## src/rtl/upper_triangular_expand_if.sv

```systemverilog
// upper_triangular_expand_if: packed-in / expanded-out valid-ready stream pair
interface upper_triangular_expand_if #(
    parameter int DATA_WIDTH = 32
);
    logic [DATA_WIDTH-1:0] in_tdata;
    logic                  in_tvalid;
    logic                  in_tready;
    logic [DATA_WIDTH-1:0] out_tdata;
    logic                  out_tready;
    logic                  out_tvalid;
    logic                  out_tlast;

    modport master (
        output in_tdata, in_tvalid, out_tready,
        input  in_tready, out_tdata, out_tvalid, out_tlast
    );

    modport slave (
        input  in_tdata, in_tvalid, out_tready,
        output in_tready, out_tdata, out_tvalid, out_tlast
    );
endinterface

```

## src/rtl/upper_triangular_expand.sv

```systemverilog
// upper_triangular_expand: re-expands a packed upper-triangle stream into a full row-major matrix
module upper_triangular_expand #(
    parameter int SIZE       = 4,
    parameter int DATA_WIDTH = 32
) (
    input logic                      clk,
    input logic                      rst,
    upper_triangular_expand_if.slave bus
);
    localparam int CW = $clog2(SIZE);
    localparam logic [CW-1:0] LAST = CW'(SIZE - 1);

    typedef enum logic {FILL, ZERO} state_t;

    state_t                r_state, w_state_nxt;
    logic [CW-1:0]         r_row, r_col, w_row_nxt, w_col_nxt;
    logic [DATA_WIDTH-1:0] r_tdata, w_tdata_nxt;
    logic                  r_tvalid, r_tlast;
    logic                  w_load_en, w_in_tready, w_load;

    assign w_load_en = !r_tvalid || bus.out_tready;

    // Pick the slot source (input or zero), decide whether a beat loads, and step the position
    always_comb begin
        w_in_tready = 1'b0;
        w_load      = 1'b0;
        w_tdata_nxt = '0;
        w_row_nxt   = r_row;
        w_col_nxt   = r_col;
        w_state_nxt = r_state;
        if (r_state == FILL) begin
            w_in_tready = rst && w_load_en;
            w_load      = w_in_tready && bus.in_tvalid;
            w_tdata_nxt = bus.in_tdata;
        end else begin
            w_load = w_load_en;
        end
        if (w_load) begin
            w_col_nxt   = (r_col == LAST) ? '0 : r_col + 1'b1;
            w_row_nxt   = (r_col != LAST) ? r_row : (r_row == LAST) ? '0 : r_row + 1'b1;
            w_state_nxt = (w_col_nxt >= w_row_nxt) ? FILL : ZERO;
        end
    end

    // Position/state register and the single output beat register
    always_ff @(posedge clk) begin
        if (!rst) begin
            r_state  <= FILL;
            r_row    <= '0;
            r_col    <= '0;
            r_tdata  <= '0;
            r_tvalid <= 1'b0;
            r_tlast  <= 1'b0;
        end else if (w_load) begin
            r_state  <= w_state_nxt;
            r_row    <= w_row_nxt;
            r_col    <= w_col_nxt;
            r_tdata  <= w_tdata_nxt;
            r_tvalid <= 1'b1;
            r_tlast  <= (r_row == LAST) && (r_col == LAST);
        end else if (r_tvalid && bus.out_tready) begin
            r_tvalid <= 1'b0;
            r_tlast  <= 1'b0;
        end
    end

    assign bus.in_tready  = w_in_tready;
    assign bus.out_tdata  = r_tdata;
    assign bus.out_tvalid = r_tvalid;
    assign bus.out_tlast  = r_tlast;
endmodule

```

## src/flat_wrapper.sv

```systemverilog
// flat-port wrapper written by rule: the top's interface ports become plain ports
module upper_triangular_expand_flat 
#(
    parameter int SIZE       = 4,
    parameter int DATA_WIDTH = 32
)
  (clk, rst, bus_in_tdata, bus_in_tvalid, bus_out_tready, bus_in_tready, bus_out_tdata, bus_out_tvalid, bus_out_tlast);
  upper_triangular_expand_if #(.DATA_WIDTH(DATA_WIDTH)) bus_i ();
  input logic clk;
  input logic rst;
  input wire logic [$bits(bus_i.in_tdata)-1:0] bus_in_tdata;
  input wire logic [$bits(bus_i.in_tvalid)-1:0] bus_in_tvalid;
  input wire logic [$bits(bus_i.out_tready)-1:0] bus_out_tready;
  output wire logic [$bits(bus_i.in_tready)-1:0] bus_in_tready;
  output wire logic [$bits(bus_i.out_tdata)-1:0] bus_out_tdata;
  output wire logic [$bits(bus_i.out_tvalid)-1:0] bus_out_tvalid;
  output wire logic [$bits(bus_i.out_tlast)-1:0] bus_out_tlast;
  assign bus_i.in_tdata = bus_in_tdata;
  assign bus_i.in_tvalid = bus_in_tvalid;
  assign bus_i.out_tready = bus_out_tready;
  assign bus_in_tready = bus_i.in_tready;
  assign bus_out_tdata = bus_i.out_tdata;
  assign bus_out_tvalid = bus_i.out_tvalid;
  assign bus_out_tlast = bus_i.out_tlast;
  upper_triangular_expand #(.SIZE(SIZE), .DATA_WIDTH(DATA_WIDTH)) u_core (.clk(clk), .rst(rst), .bus(bus_i));
endmodule
```

## config.mk

```make
export PLATFORM = asap7
export DESIGN_NAME = upper_triangular_expand_flat
export DESIGN_NICKNAME = d
export VERILOG_FILES = /design/src/rtl/upper_triangular_expand_if.sv /design/src/rtl/upper_triangular_expand.sv /design/src/flat_wrapper.sv
export SDC_FILE = /design/constraint.sdc
export NUM_CORES = 1
export LEC_CHECK = 0
export ABC_CLOCK_PERIOD_IN_PS = 205
export BUFFER_PORTS_ARGS = -buffer_cell BUFx4_ASAP7_75t_R
export CORE_ASPECT_RATIO = 0.7
export CORE_UTILIZATION = 30
export CORNER = BC
export DETAILED_ROUTE_END_ITERATION = 16
export SYNTH_ARGS = -nofsm -noshare
export SYNTH_HDL_FRONTEND = slang
export SYNTH_SLANG_ARGS = --single-unit
```

## constraint.sdc

```tcl
# times in ps, capacitances in fF
create_clock -name clk -period 205 [get_ports clk]
set_clock_uncertainty 10 [all_clocks]
set_input_delay 20.5 -clock clk [delete_from_list [all_inputs] [get_ports clk]]
set_output_delay 20.5 -clock clk [all_outputs]
set_load 0.5 [all_outputs]
```

* Word level (Yosys, flattened, before mapping)
Index checks and enable logic that the tools add are counted.
Operators by class: add/subtract/negate cells 2, order comparisons 1, equal/unequal tests 3, mux-type cells 10, reductions and logical operators 7
Operators by type and width (count):
- $mux W32 | 1
- $mux W1 | 6
- $mux W2 | 3
- $add A2 B1 Y2 const B | 2
- $eq A2 B2 Y1 const B | 2
- $logic_and A1 B1 Y1 | 4
- $ge A2 B2 Y1 | 1
- $ne A2 B2 Y1 const B | 1
- $reduce_bool A2 Y1 | 1
- $logic_not A1 Y1 | 1
- $logic_or A1 B1 Y1 | 1
Word-level totals: flip-flop bits (word level) 39, input port bits 36, output and inout bits 35, word-level logic and storage cells 29

* Depth between registers and ports, before layout
Gate-level depths: netlist (run 1).
word-level depth 6, depth in mapped cells 5, gate-level depth less buffers 4

* Least setup slack after synthesis (run 1)
Ideal clock, no wire load.
kind flip-flop to flip-flop, start reg u_core.r_tvalid, in the netlist u_core.bus.out_tvalid, end reg u_core.r_col[0], arrival time 137.6 ps, data required time 180.0 ps, slack 42.3 ps, stages on the path, launching flop included 6, path through DFFHQNx1 > NOR2x1 > AO21x1 > BUFx3 > XNOR2x2 > AND2x2
Between the ends: cells in the longest elaborated chain, start to end 5
Ends and longest elaborated chain:
- start: declaration | RTL line upper_triangular_expand.sv:18 | logic r_tvalid, r_tlast;
- start signal: assignment | RTL line upper_triangular_expand.sv:52 | r_tvalid <= 1'b0;
- start signal: assignment | RTL line upper_triangular_expand.sv:59 | r_tvalid <= 1'b1;
- start signal: assignment | RTL line upper_triangular_expand.sv:62 | r_tvalid <= 1'b0;
- $logic_not A1 Y1 * | RTL line upper_triangular_expand.sv:21 | assign w_load_en = !r_tvalid || bus.out_tready;
- $logic_or A1 B1 Y1 * | RTL line upper_triangular_expand.sv:21
- $logic_and A1 B1 Y1 | RTL line upper_triangular_expand.sv:32 | w_in_tready = rst && w_load_en;
- $logic_and A1 B1 Y1 | RTL line upper_triangular_expand.sv:33 | w_load = w_in_tready && bus.in_tvalid;
- $mux W1 * | RTL line upper_triangular_expand.sv:31 | if (r_state == FILL) begin
- end signal: assignment | RTL line upper_triangular_expand.sv:57 | r_col <= w_col_nxt;
- end: declaration | RTL line upper_triangular_expand.sv:16 | logic [CW-1:0] r_row, r_col, w_row_nxt, w_col_nxt;
Mark *: on every way between the ends. The rest lies on a longest branch, timed or not. A chain may end at the register's enable or synchronous reset.

* Worst setup path in the final report (run 1)
start reg u_core.r_tvalid, in the netlist u_core.bus.out_tvalid, end out bus_in_tready
Between the ends: cells in the longest elaborated chain, start to end 4
Ends and longest elaborated chain:
- $logic_not A1 Y1 | RTL line upper_triangular_expand.sv:21
- $logic_or A1 B1 Y1 | RTL line upper_triangular_expand.sv:21
- $logic_and A1 B1 Y1 | RTL line upper_triangular_expand.sv:32
- $mux W1 | RTL line upper_triangular_expand.sv:31
- end: declaration | RTL line flat_wrapper.sv:14 | output wire logic [$bits(bus_i.in_tready)-1:0] bus_in_tready;
No other way between the ends.

==> results_dict.tcl, run 1 <==
set metrics [dict create \
    rsz0062_at_grt "no" \
    final_cell_area_sq_um 34.0 \
    timing.rr.end "u_core.r_row[0]$_SDFFE_PN0P_" \
    routabilityCongestion 0.511 \
    grt_max_degree 33 \
    vias 1818 \
    final_cells 332 \
    areaGrowthSynthToFinish_pct 64.3 \
    setup_viol_count_final 0 \
    relSlewSlack_pct 84.2 \
    timing.fmax_mhz 5670 \
    holdWs_ps 7.28 \
    synth_fp_nets 183 \
    cts.path.max_buffers 2 \
    drv_cap 0 \
    tightestPinTransition_ps 50.4 \
    viasPerCell 5.48 \
    start_util_pct 31.1 \
    clock_latency_ps 38 \
    worstReg2RegStart "u_core.bus.out_tvalid$_SDFFE_PN0P_" \
    use_m3_pct 10.2 \
    status "complete, no violations" \
    mostFrequentLayoutCells "72 x BUFx2, 70 x BUFx4, 39 x DFFHQNx1" \
    yosys_warnings 1 \
    final_common_cell "BUFx2" \
    grt_pass1_vias 1810 \
    syn_area_per_cell_sq_um 0.141 \
    cts-resized-gates 0 \
    num_rows 25 \
    core_sq_um 66.7 \
    grt.total_usage_pct 5.50 \
    multi_input_area_sq_um 6.65 \
    synth-seq-cells 39 \
    tritoncts "built" \
    grt_pass1_wl_microns 762 \
    n_fill_cell 335 \
    synth_area_sq_um 20.7 \
    critPathLaunchType "flip-flop" \
    use_m2_pct 11.2 \
    die_area_sq_um 107 \
    required_ps 175 \
    n_antenna_cell 0 \
    place_ws_ps 30.7 \
    power.leakage_nw 20.4 \
    reg2reg_depth 5 \
    seqCellArea_sq_um 11.4 \
    wl_per_cell_microns 1.40 \
    hold_viol_final 0 \
    worst_slack_ps 28.7 \
    synth_cells 147 \
    timing.final.crit_share_pct 86.0 \
    vdd_drop_max_v 0.00443 \
    synth.lib_cells_used.distinct 19 \
    h-tree-depth 2 \
    drt-initial-drc-count 13 \
    min_path_type "in2reg" \
    worstPathMaxFanout 4 \
    crit_start "u_core.bus.out_tvalid$_SDFFE_PN0P_" \
    fin_nets 317 \
    postRouteAntennaNets 0 \
    io_buffers 70 \
    cts-root-buf "BUFx2" \
    min_period_ps 176 \
    routed_wl_microns 466 \
    placed_cell_area_sq_um 28.5 \
    die_y_microns 8.95 \
    pwr_density_cell_nw_per_um2 18300 \
    drive_gt1_share_pct 56.7 \
    seq_area_frac_synth_pct 54.9 \
    place_hpwl_microns 314 \
    use_m4_pct 3.81 \
    report.final.slew_viol_count 0 \
    die_w_microns 11.9 \
    drc 0 \
    slowest_stage "DFFHQNx1" \
    cp_slowest_stage_delay_ps 47 \
    crit_chain "OR2x2 > AND3x4 > BUFx4" \
    power_uw 623 \
    post-place-cells 259 \
    end_kind "primary output" \
    timing.setup.tns_ps 0 \
    arrival_ps 146 \
    cts_buffers 5 \
    clock-sinks 39 \
    clk_pin_slew_ps 23 \
    crit_type "reg2out" \
    dr.pass1.iters 3 \
    finish.utilization_pct 51.0 \
    endpoint "bus_in_tready" \
    io_pins 71 \
    grt.busiest_layer "M2" \
    grt-ovfl-total 0 \
    reg2reg_slack_ps 34 \
]
## how the worst min path moves through the flow
| stage | startpoint | to | slack (ps) | depth (start not counted) |
|---|---|---|---|---|
| 2_1_floorplan | bus_in_tdata[0] | u_core.bus.out_tdata[0]$_SDFFE_PN0P_ | 13 | 1 |
| 3_3_place_gp | bus_in_tdata[29] | u_core.bus.out_tdata[29]$_SDFFE_PN0P_ | 31 | 2 |
| 3_5_place_dp | bus_in_tdata[19] | u_core.bus.out_tdata[19]$_SDFFE_PN0P_ | 31 | 2 |
| 4_1_cts | bus_in_tdata[20] | u_core.bus.out_tdata[20]$_SDFFE_PN0P_ | 0.2 | 3 |
| 5_1_grt | bus_out_tready | u_core.r_state$_SDFFE_PN0P_ | 7 | 3 |
| 6_report | bus_out_tready | u_core.r_state$_SDFFE_PN0P_ | 7 | 3 |
## per-layer routing
layer,up-vias,wire (microns)
M6,0,0
M4,35,64
M3,98,195
M5,0,24
M1,777,-
M2,908,181
M7,-,0
## registers in the layout, summed over array words and instances (netlist names)
| signal | cells |
|---|---|
| u_core.r_col | 2 |
| u_core.bus.out_tvalid | 1 |
| u_core.r_row | 2 |
| u_core.r_state | 1 |
| u_core.bus.out_tlast | 1 |
| u_core.bus.out_tdata | 32 |
## cell usage after synthesis
| cell type | count | area, sq um |
|---|---|---|
| AND2x2 | 2 | 0.175 |
| AND2x4 | 1 | 0.146 |
| AND3x4 | 1 | 0.204 |
| AO21x1 | 3 | 0.262 |
| AO32x1 | 32 | 3.73 |
| BUFx2 | 7 | 0.510 |
| BUFx3 | 1 | 0.0875 |
| BUFx6f | 3 | 0.437 |
| DFFHQNx1 | 39 | 11.4 |
| INVx1 | 38 | 1.66 |
| NAND2x1 | 1 | 0.0875 |
| NOR2x1 | 3 | 0.262 |
| OA211x2 | 5 | 0.583 |
| OA21x2 | 1 | 0.102 |
| OAI21x1 | 3 | 0.350 |
| OAI22x1 | 1 | 0.146 |
| OR2x2 | 3 | 0.262 |
| OR3x1 | 2 | 0.175 |
| XNOR2x2 | 1 | 0.160 |
## where the power goes
group          switching [mW]  internal, mW  total [mW]
sequential            0.00717         0.311       0.319
combinational          0.0462        0.0915       0.138
clock                  0.0885        0.0781       0.167
## timing repair
action                                 4_1_cts  5_1_grt
setup buffers                                0        0
hold buffers                                64        1
endpoints found under the hold margin       34        1
## worst max-delay path: cells and delay by family, from the launching register on
family | cells | cell delay [ps]
buffers and inverters | 1 | 18
flip-flops | 1 | 47
AND/OR/NAND/NOR | 2 | 43
## area by class of cell
type,instances,share of cell area (%)
Multi-Input combinational cell,59,19.5
Timing Repair Buffer,138,35.7
Inverter,38,4.88
Sequential cell,39,33.4
Tap cell,50,4.28
Clock buffer,8,2.19
## logic make-up after synthesis
logic type | count (synthesis) | synth area share, %
compound gates | 45 | 25.0
simple gates | 13 | 6.33
buf+inv | 49 | 13.0
xor+xnor | 1 | 0.774
flops | 39 | 54.9
Note: power is estimated with default switching activity, not from simulation.
==> run 2: changes to the inputs <==
--- a/config.mk
+++ b/config.mk
@@ -7,10 +7,13 @@
 export LEC_CHECK = 0
 export ABC_CLOCK_PERIOD_IN_PS = 205
 export BUFFER_PORTS_ARGS = -buffer_cell BUFx4_ASAP7_75t_R
+export CELL_PAD_IN_SITES_DETAIL_PLACEMENT = 1
+export CELL_PAD_IN_SITES_GLOBAL_PLACEMENT = 2
 export CORE_ASPECT_RATIO = 0.7
-export CORE_UTILIZATION = 30
+export CORE_UTILIZATION = 29
 export CORNER = BC
 export DETAILED_ROUTE_END_ITERATION = 16
+export PLACE_DENSITY_LB_ADDON = 0.1
 export SYNTH_ARGS = -nofsm -noshare
 export SYNTH_HDL_FRONTEND = slang
 export SYNTH_SLANG_ARGS = --single-unit
==> results_dict.tcl, run 2 (same netlist as run 1, synthesis figures left out) <==
set metrics [dict create \
    io_pins 71 \
    worstPathMaxFanout 12 \
    relSlewSlack_pct 77.5 \
    drive_gt1_share_pct 56.7 \
    cp_slowest_stage_delay_ps 49 \
    placed_cell_area_sq_um 28.6 \
    hold_viol_final 0 \
    routed_wl_microns 553 \
    crit_chain "NOR2x1 > AO21x1 > BUFx3 > AO32x1" \
    num_rows 25 \
    areaGrowthSynthToFinish_pct 64.3 \
    critical-path-top-delay-family "compound AO/OA/AOI/OAI gates" \
    timing.setup.tns_ps 0 \
    sw_frac_of_total_pct 23.3 \
    drv_cap 0 \
    die_w_microns 12.1 \
    arrival_ps 207 \
    wl_per_cell_microns 1.67 \
    cts_buffers 5 \
    h-tree-depth 2 \
    grt-ovfl-total 0 \
    end_kind "flip-flop" \
    min_from "bus_out_tready" \
    vdd_drop_max_v 0.00517 \
    fin_nets 317 \
    rsz0062_at_grt "no" \
    n_antenna_cell 0 \
    worstReg2RegStart "u_core.bus.out_tvalid$_SDFFE_PN0P_" \
    power.leakage_nw 20.5 \
    postRouteAntennaNets 0 \
    cts-root-buf "BUFx2" \
    die_area_sq_um 110 \
    core_sq_um 67.8 \
    tritoncts "built" \
    vias 1916 \
    drc 0 \
    cp_num_cells 4 \
    cts.path.max_buffers 2 \
    setup_viol_count_final 0 \
    clock_latency_ps 38 \
    timing.final.crit_share_pct 87.7 \
    final_common_cell "BUFx2" \
    clk_pin_slew_ps 24 \
    min_path_type "in2reg" \
    seqPwrFrac_pct 50.8 \
    reg2reg_depth 4 \
    grt.total_usage_pct 6.34 \
    whs_path_depth 3 \
    tightestPinTransition_ps 71.9 \
    dr.pass1.iters 4 \
    power_frac_comb_pct 22.3 \
    crit_buf_inv 1 \
    routabilityCongestion 0.533 \
    mostFrequentLayoutCells "71 x BUFx2, 70 x BUFx4, 39 x DFFHQNx1" \
    timing.fmax_mhz 5560 \
    start_util_pct 30.6 \
    clock-sinks 39 \
    io_buffers 70 \
    die_y_microns 9.07 \
    status "complete, no violations" \
    critPathLaunchType "flip-flop" \
    required_ps 233 \
    grt_pass1_vias 2056 \
    reg2reg_slack_ps 25 \
    report.final.slew_viol_count 0 \
    timing.rr.end "u_core.bus.out_tdata[16]$_SDFFE_PN0P_" \
    viasPerCell 5.77 \
    grt_max_degree 40 \
    place_hpwl_microns 380 \
    pwr_density_cell_nw_per_um2 18400 \
    slowest_stage "DFFHQNx1" \
    final_cell_area_sq_um 34.0 \
    hold_end "u_core.r_state$_SDFFE_PN0P_" \
    largest_reg_flops 32 \
    grt_pass1_wl_microns 890 \
    p_int_uw 482 \
    drt-initial-drc-count 38 \
    power_frac_clock_pct 26.9 \
    min_period_ps 180 \
    crit_type "reg2reg" \
    p_sw_uw 146 \
    cts-resized-gates 0 \
]
run 2: changes by cell type in the layout (fill, tap and decap cells not counted):
| cell | previous run | this run |
|---|---|---|
| BUFx2 | 72 | 71 |
| BUFx3 | 3 | 4 |
run 2: power by group through the flow:
| stage | clock (mW) | combinational [mW] | sequential, mW |
|---|---|---|---|
| 2_1_floorplan | 0 | 0.0534 | 0.329 |
| 3_3_place_gp | 0 | 0.112 | 0.330 |
| 3_5_place_dp | 0 | 0.113 | 0.330 |
| 4_1_cts | 0.174 | 0.140 | 0.319 |
| 5_1_grt | 0.181 | 0.147 | 0.320 |
| 6_report | 0.169 | 0.140 | 0.319 |
run 2: worst max path at each step:
stage	startpoint	to	slack, ps
6_report	u_core.bus.out_tvalid$_SDFFE_PN0P_	u_core.bus.out_tdata[16]$_SDFFE_PN0P_	25
4_1_cts	u_core.bus.out_tvalid$_SDFFE_PN0P_	bus_in_tready	26
3_3_place_gp	u_core.bus.out_tvalid$_SDFFE_PN0P_	u_core.bus.out_tdata[4]$_SDFFE_PN0P_	30
3_5_place_dp	u_core.bus.out_tvalid$_SDFFE_PN0P_	u_core.bus.out_tdata[16]$_SDFFE_PN0P_	24
5_1_grt	u_core.bus.out_tvalid$_SDFFE_PN0P_	u_core.bus.out_tdata[11]$_SDFFE_PN0P_	19
2_1_floorplan	u_core.bus.out_tvalid$_SDFFE_PN0P_	u_core.r_col[0]$_SDFFE_PN0P_	42
run 2: final cells by class:
cell class	count	area, sq um
fill	480	33.8
timing repair buffer	138	12.2
sequential	39	11.4
multi-input combinational	59	6.65
inverter	38	1.66
tap	50	1.46
clock buffer	8	0.744
run 2: metrics by stage:
step | std cells | total power [mW] | hold slack, ps | setup slack [ps] | utilization [%]
final | 332 | 0.628 | 8.60 | 25.3 | 50.2
after CTS | 331 | 0.633 | 0.249 | 26.4 | 50.1
after global placement | 260 | 0.442 | 30.6 | 29.6 | 42.2
after detailed placement | 260 | 0.443 | 30.7 | 23.6 | 42.2
after global routing | 332 | 0.647 | 6.62 | 19.3 | 50.2
after floorplan | 147 | 0.383 | 13.1 | 42.3 | -
run 2: worst min-delay path, stage by stage:
cell	delay (ps)
BUFx4	15
NOR2x1	10
OA211x2	23
run 2: what timing repair did:
action                    CTS  global route
setup buffers               0             0
hold endpoints to repair   32             1
hold buffers               63             1
run 2: per-layer routing:
| layer | wire length (microns) | up-vias | global-route usage, % |
|---|---|---|---|
| M1 | - | 777 | - |
| M2 | 201 | 987 | 12.0 |
| M3 | 273 | 113 | 13.4 |
| M4 | 50 | 39 | 3.20 |
| M5 | 27 | 0 | 2.11 |
| M6 | 0 | 0 | 0 |
| M7 | 0 | - | 0 |
==> run 3: changes to the inputs <==
--- a/config.mk
+++ b/config.mk
@@ -5,14 +5,14 @@
 export SDC_FILE = /design/constraint.sdc
 export NUM_CORES = 1
 export LEC_CHECK = 0
-export ABC_CLOCK_PERIOD_IN_PS = 205
 export BUFFER_PORTS_ARGS = -buffer_cell BUFx4_ASAP7_75t_R
-export CELL_PAD_IN_SITES_DETAIL_PLACEMENT = 1
+export CELL_PAD_IN_SITES_DETAIL_PLACEMENT = 0
 export CELL_PAD_IN_SITES_GLOBAL_PLACEMENT = 2
 export CORE_ASPECT_RATIO = 0.7
 export CORE_UTILIZATION = 29
 export CORNER = BC
 export DETAILED_ROUTE_END_ITERATION = 16
+export MAX_ROUTING_LAYER = M5
 export PLACE_DENSITY_LB_ADDON = 0.1
 export SYNTH_ARGS = -nofsm -noshare
 export SYNTH_HDL_FRONTEND = slang
==> results_dict.tcl, run 3 (same netlist as run 1, synthesis figures left out) <==
set metrics [dict create \
    arrival_ps 149 \
    seqCellArea_sq_um 11.4 \
    die_y_microns 9.07 \
    slowest_stage "DFFHQNx1" \
    drt-m2-wl_microns 205 \
    required_ps 175 \
    grt_pass1_vias 1928 \
    timing.setup.tns_ps 0 \
    wl_m3_microns 226 \
    grt.total_usage_pct 7.51 \
    vdd_drop_max_v 0.00742 \
    timing.final.crit_share_pct 87.4 \
    dr.pass1.iters 4 \
    fin_nets 317 \
    largest_reg_flops 32 \
    wl_m4_microns 35 \
    relSlewSlack_pct 77.2 \
    drt-initial-drc-count 45 \
    multi_input_area_sq_um 6.65 \
    status "complete, no violations" \
    die_area_sq_um 110 \
    power_uw 690 \
    crit_type "reg2out" \
    clk_pin_slew_ps 27 \
    end_kind "primary output" \
    n_antenna_cell 0 \
    hold_buffers 64 \
    num_rows 25 \
    worstPathMaxFanout 4 \
    die_w_microns 12.1 \
    pwr_density_cell_nw_per_um2 20100 \
    holdWs_ps 5.22 \
    io_pins 71 \
    cp_slowest_stage_delay_ps 48 \
    grt-ovfl-total 0 \
    cts-root-buf "BUFx2" \
    clock-sinks 39 \
    grt_max_degree 40 \
    min_period_ps 179 \
    mostFrequentLayoutCells "70 x BUFx2, 70 x BUFx4, 39 x DFFHQNx1" \
    placed_cell_area_sq_um 28.6 \
    n_fill_cell 331 \
    wl_per_cell_microns 1.50 \
    routabilityCongestion 0.567 \
    tightestPinTransition_ps 73.1 \
    postRouteAntennaNets 0 \
    vias 1863 \
    drv_cap 0 \
    drc 0 \
    tritoncts "built" \
    top_layer_used "M5" \
    crit_chain "OR2x2 > AND3x4 > BUFx4" \
    areaGrowthSynthToFinish_pct 66.1 \
    post-place-cells 260 \
    h-tree-depth 2 \
    critPathLaunchType "flip-flop" \
    start_util_pct 30.6 \
    rsz0062_at_grt "no" \
    viasPerCell 5.61 \
    timing.fmax_mhz 5580 \
    place_hpwl_microns 352 \
    grt_pass1_wl_microns 821 \
    finish.utilization_pct 50.8 \
    worst_slack_ps 25.8 \
    core_sq_um 67.8 \
    final_cell_area_sq_um 34.4 \
    place_ws_ps 24.4 \
    drive_gt1_share_pct 56.7 \
    cts_buffers 5 \
    cts.path.max_buffers 2 \
    power.leakage_nw 20.9 \
    final_cells 332 \
    clock_latency_ps 39 \
    setup_viol_count_final 0 \
    hold_viol_final 0 \
    report.final.slew_viol_count 0 \
    io_buffers 70 \
    routed_wl_microns 499 \
    cts-resized-gates 0 \
    post-cts-setup-buffers 0 \
    min_path_type "in2reg" \
]
## run 3: layout make-up
| cell class | instances | area share [%] |
|---|---|---|
| clock buffer | 8 | 3.22 |
| timing repair buffer | 138 | 35.3 |
| tap | 50 | 4.24 |
| multi-input combinational | 59 | 19.3 |
| inverter | 38 | 4.83 |
| sequential | 39 | 33.1 |
## run 3: critical path, delay by kind of cell, from the launching register on
kind | cells | cell delay, ps
buffers and inverters | 1 | 18
DFF | 1 | 48
and+or+nand+nor | 2 | 43
## run 3: final timing paths
kind / startpoint / endpoint / slack, ps / depth (start not counted)
hold / removal: bus_out_tready / u_core.r_state$_SDFFE_PN0P_ / 5 / 3
setup reg to reg: u_core.bus.out_tvalid$_SDFFE_PN0P_ / u_core.bus.out_tdata[5]$_SDFFE_PN0P_ / 27 / 4
hold reg to reg: u_core.bus.out_tdata[22]$_SDFFE_PN0P_ / u_core.bus.out_tdata[22]$_SDFFE_PN0P_ / 37 / 2
setup / recovery: u_core.bus.out_tvalid$_SDFFE_PN0P_ / bus_in_tready / 26 / 3
## run 3: layer usage
metal,GRT usage [%],up-vias
M1,-,777
M2,12.4,938
M3,11.0,105
M4,2.41,43
M5,2.39,0
M6,-,0
M7,-,-
## run 3: power by group
| group | internal (mW) | total, mW | switching, mW |
|---|---|---|---|
| combinational | 0.0919 | 0.139 | 0.0470 |
| sequential | 0.311 | 0.319 | 0.00741 |
| clock | 0.137 | 0.233 | 0.0958 |
| total | 0.540 | 0.690 | 0.150 |
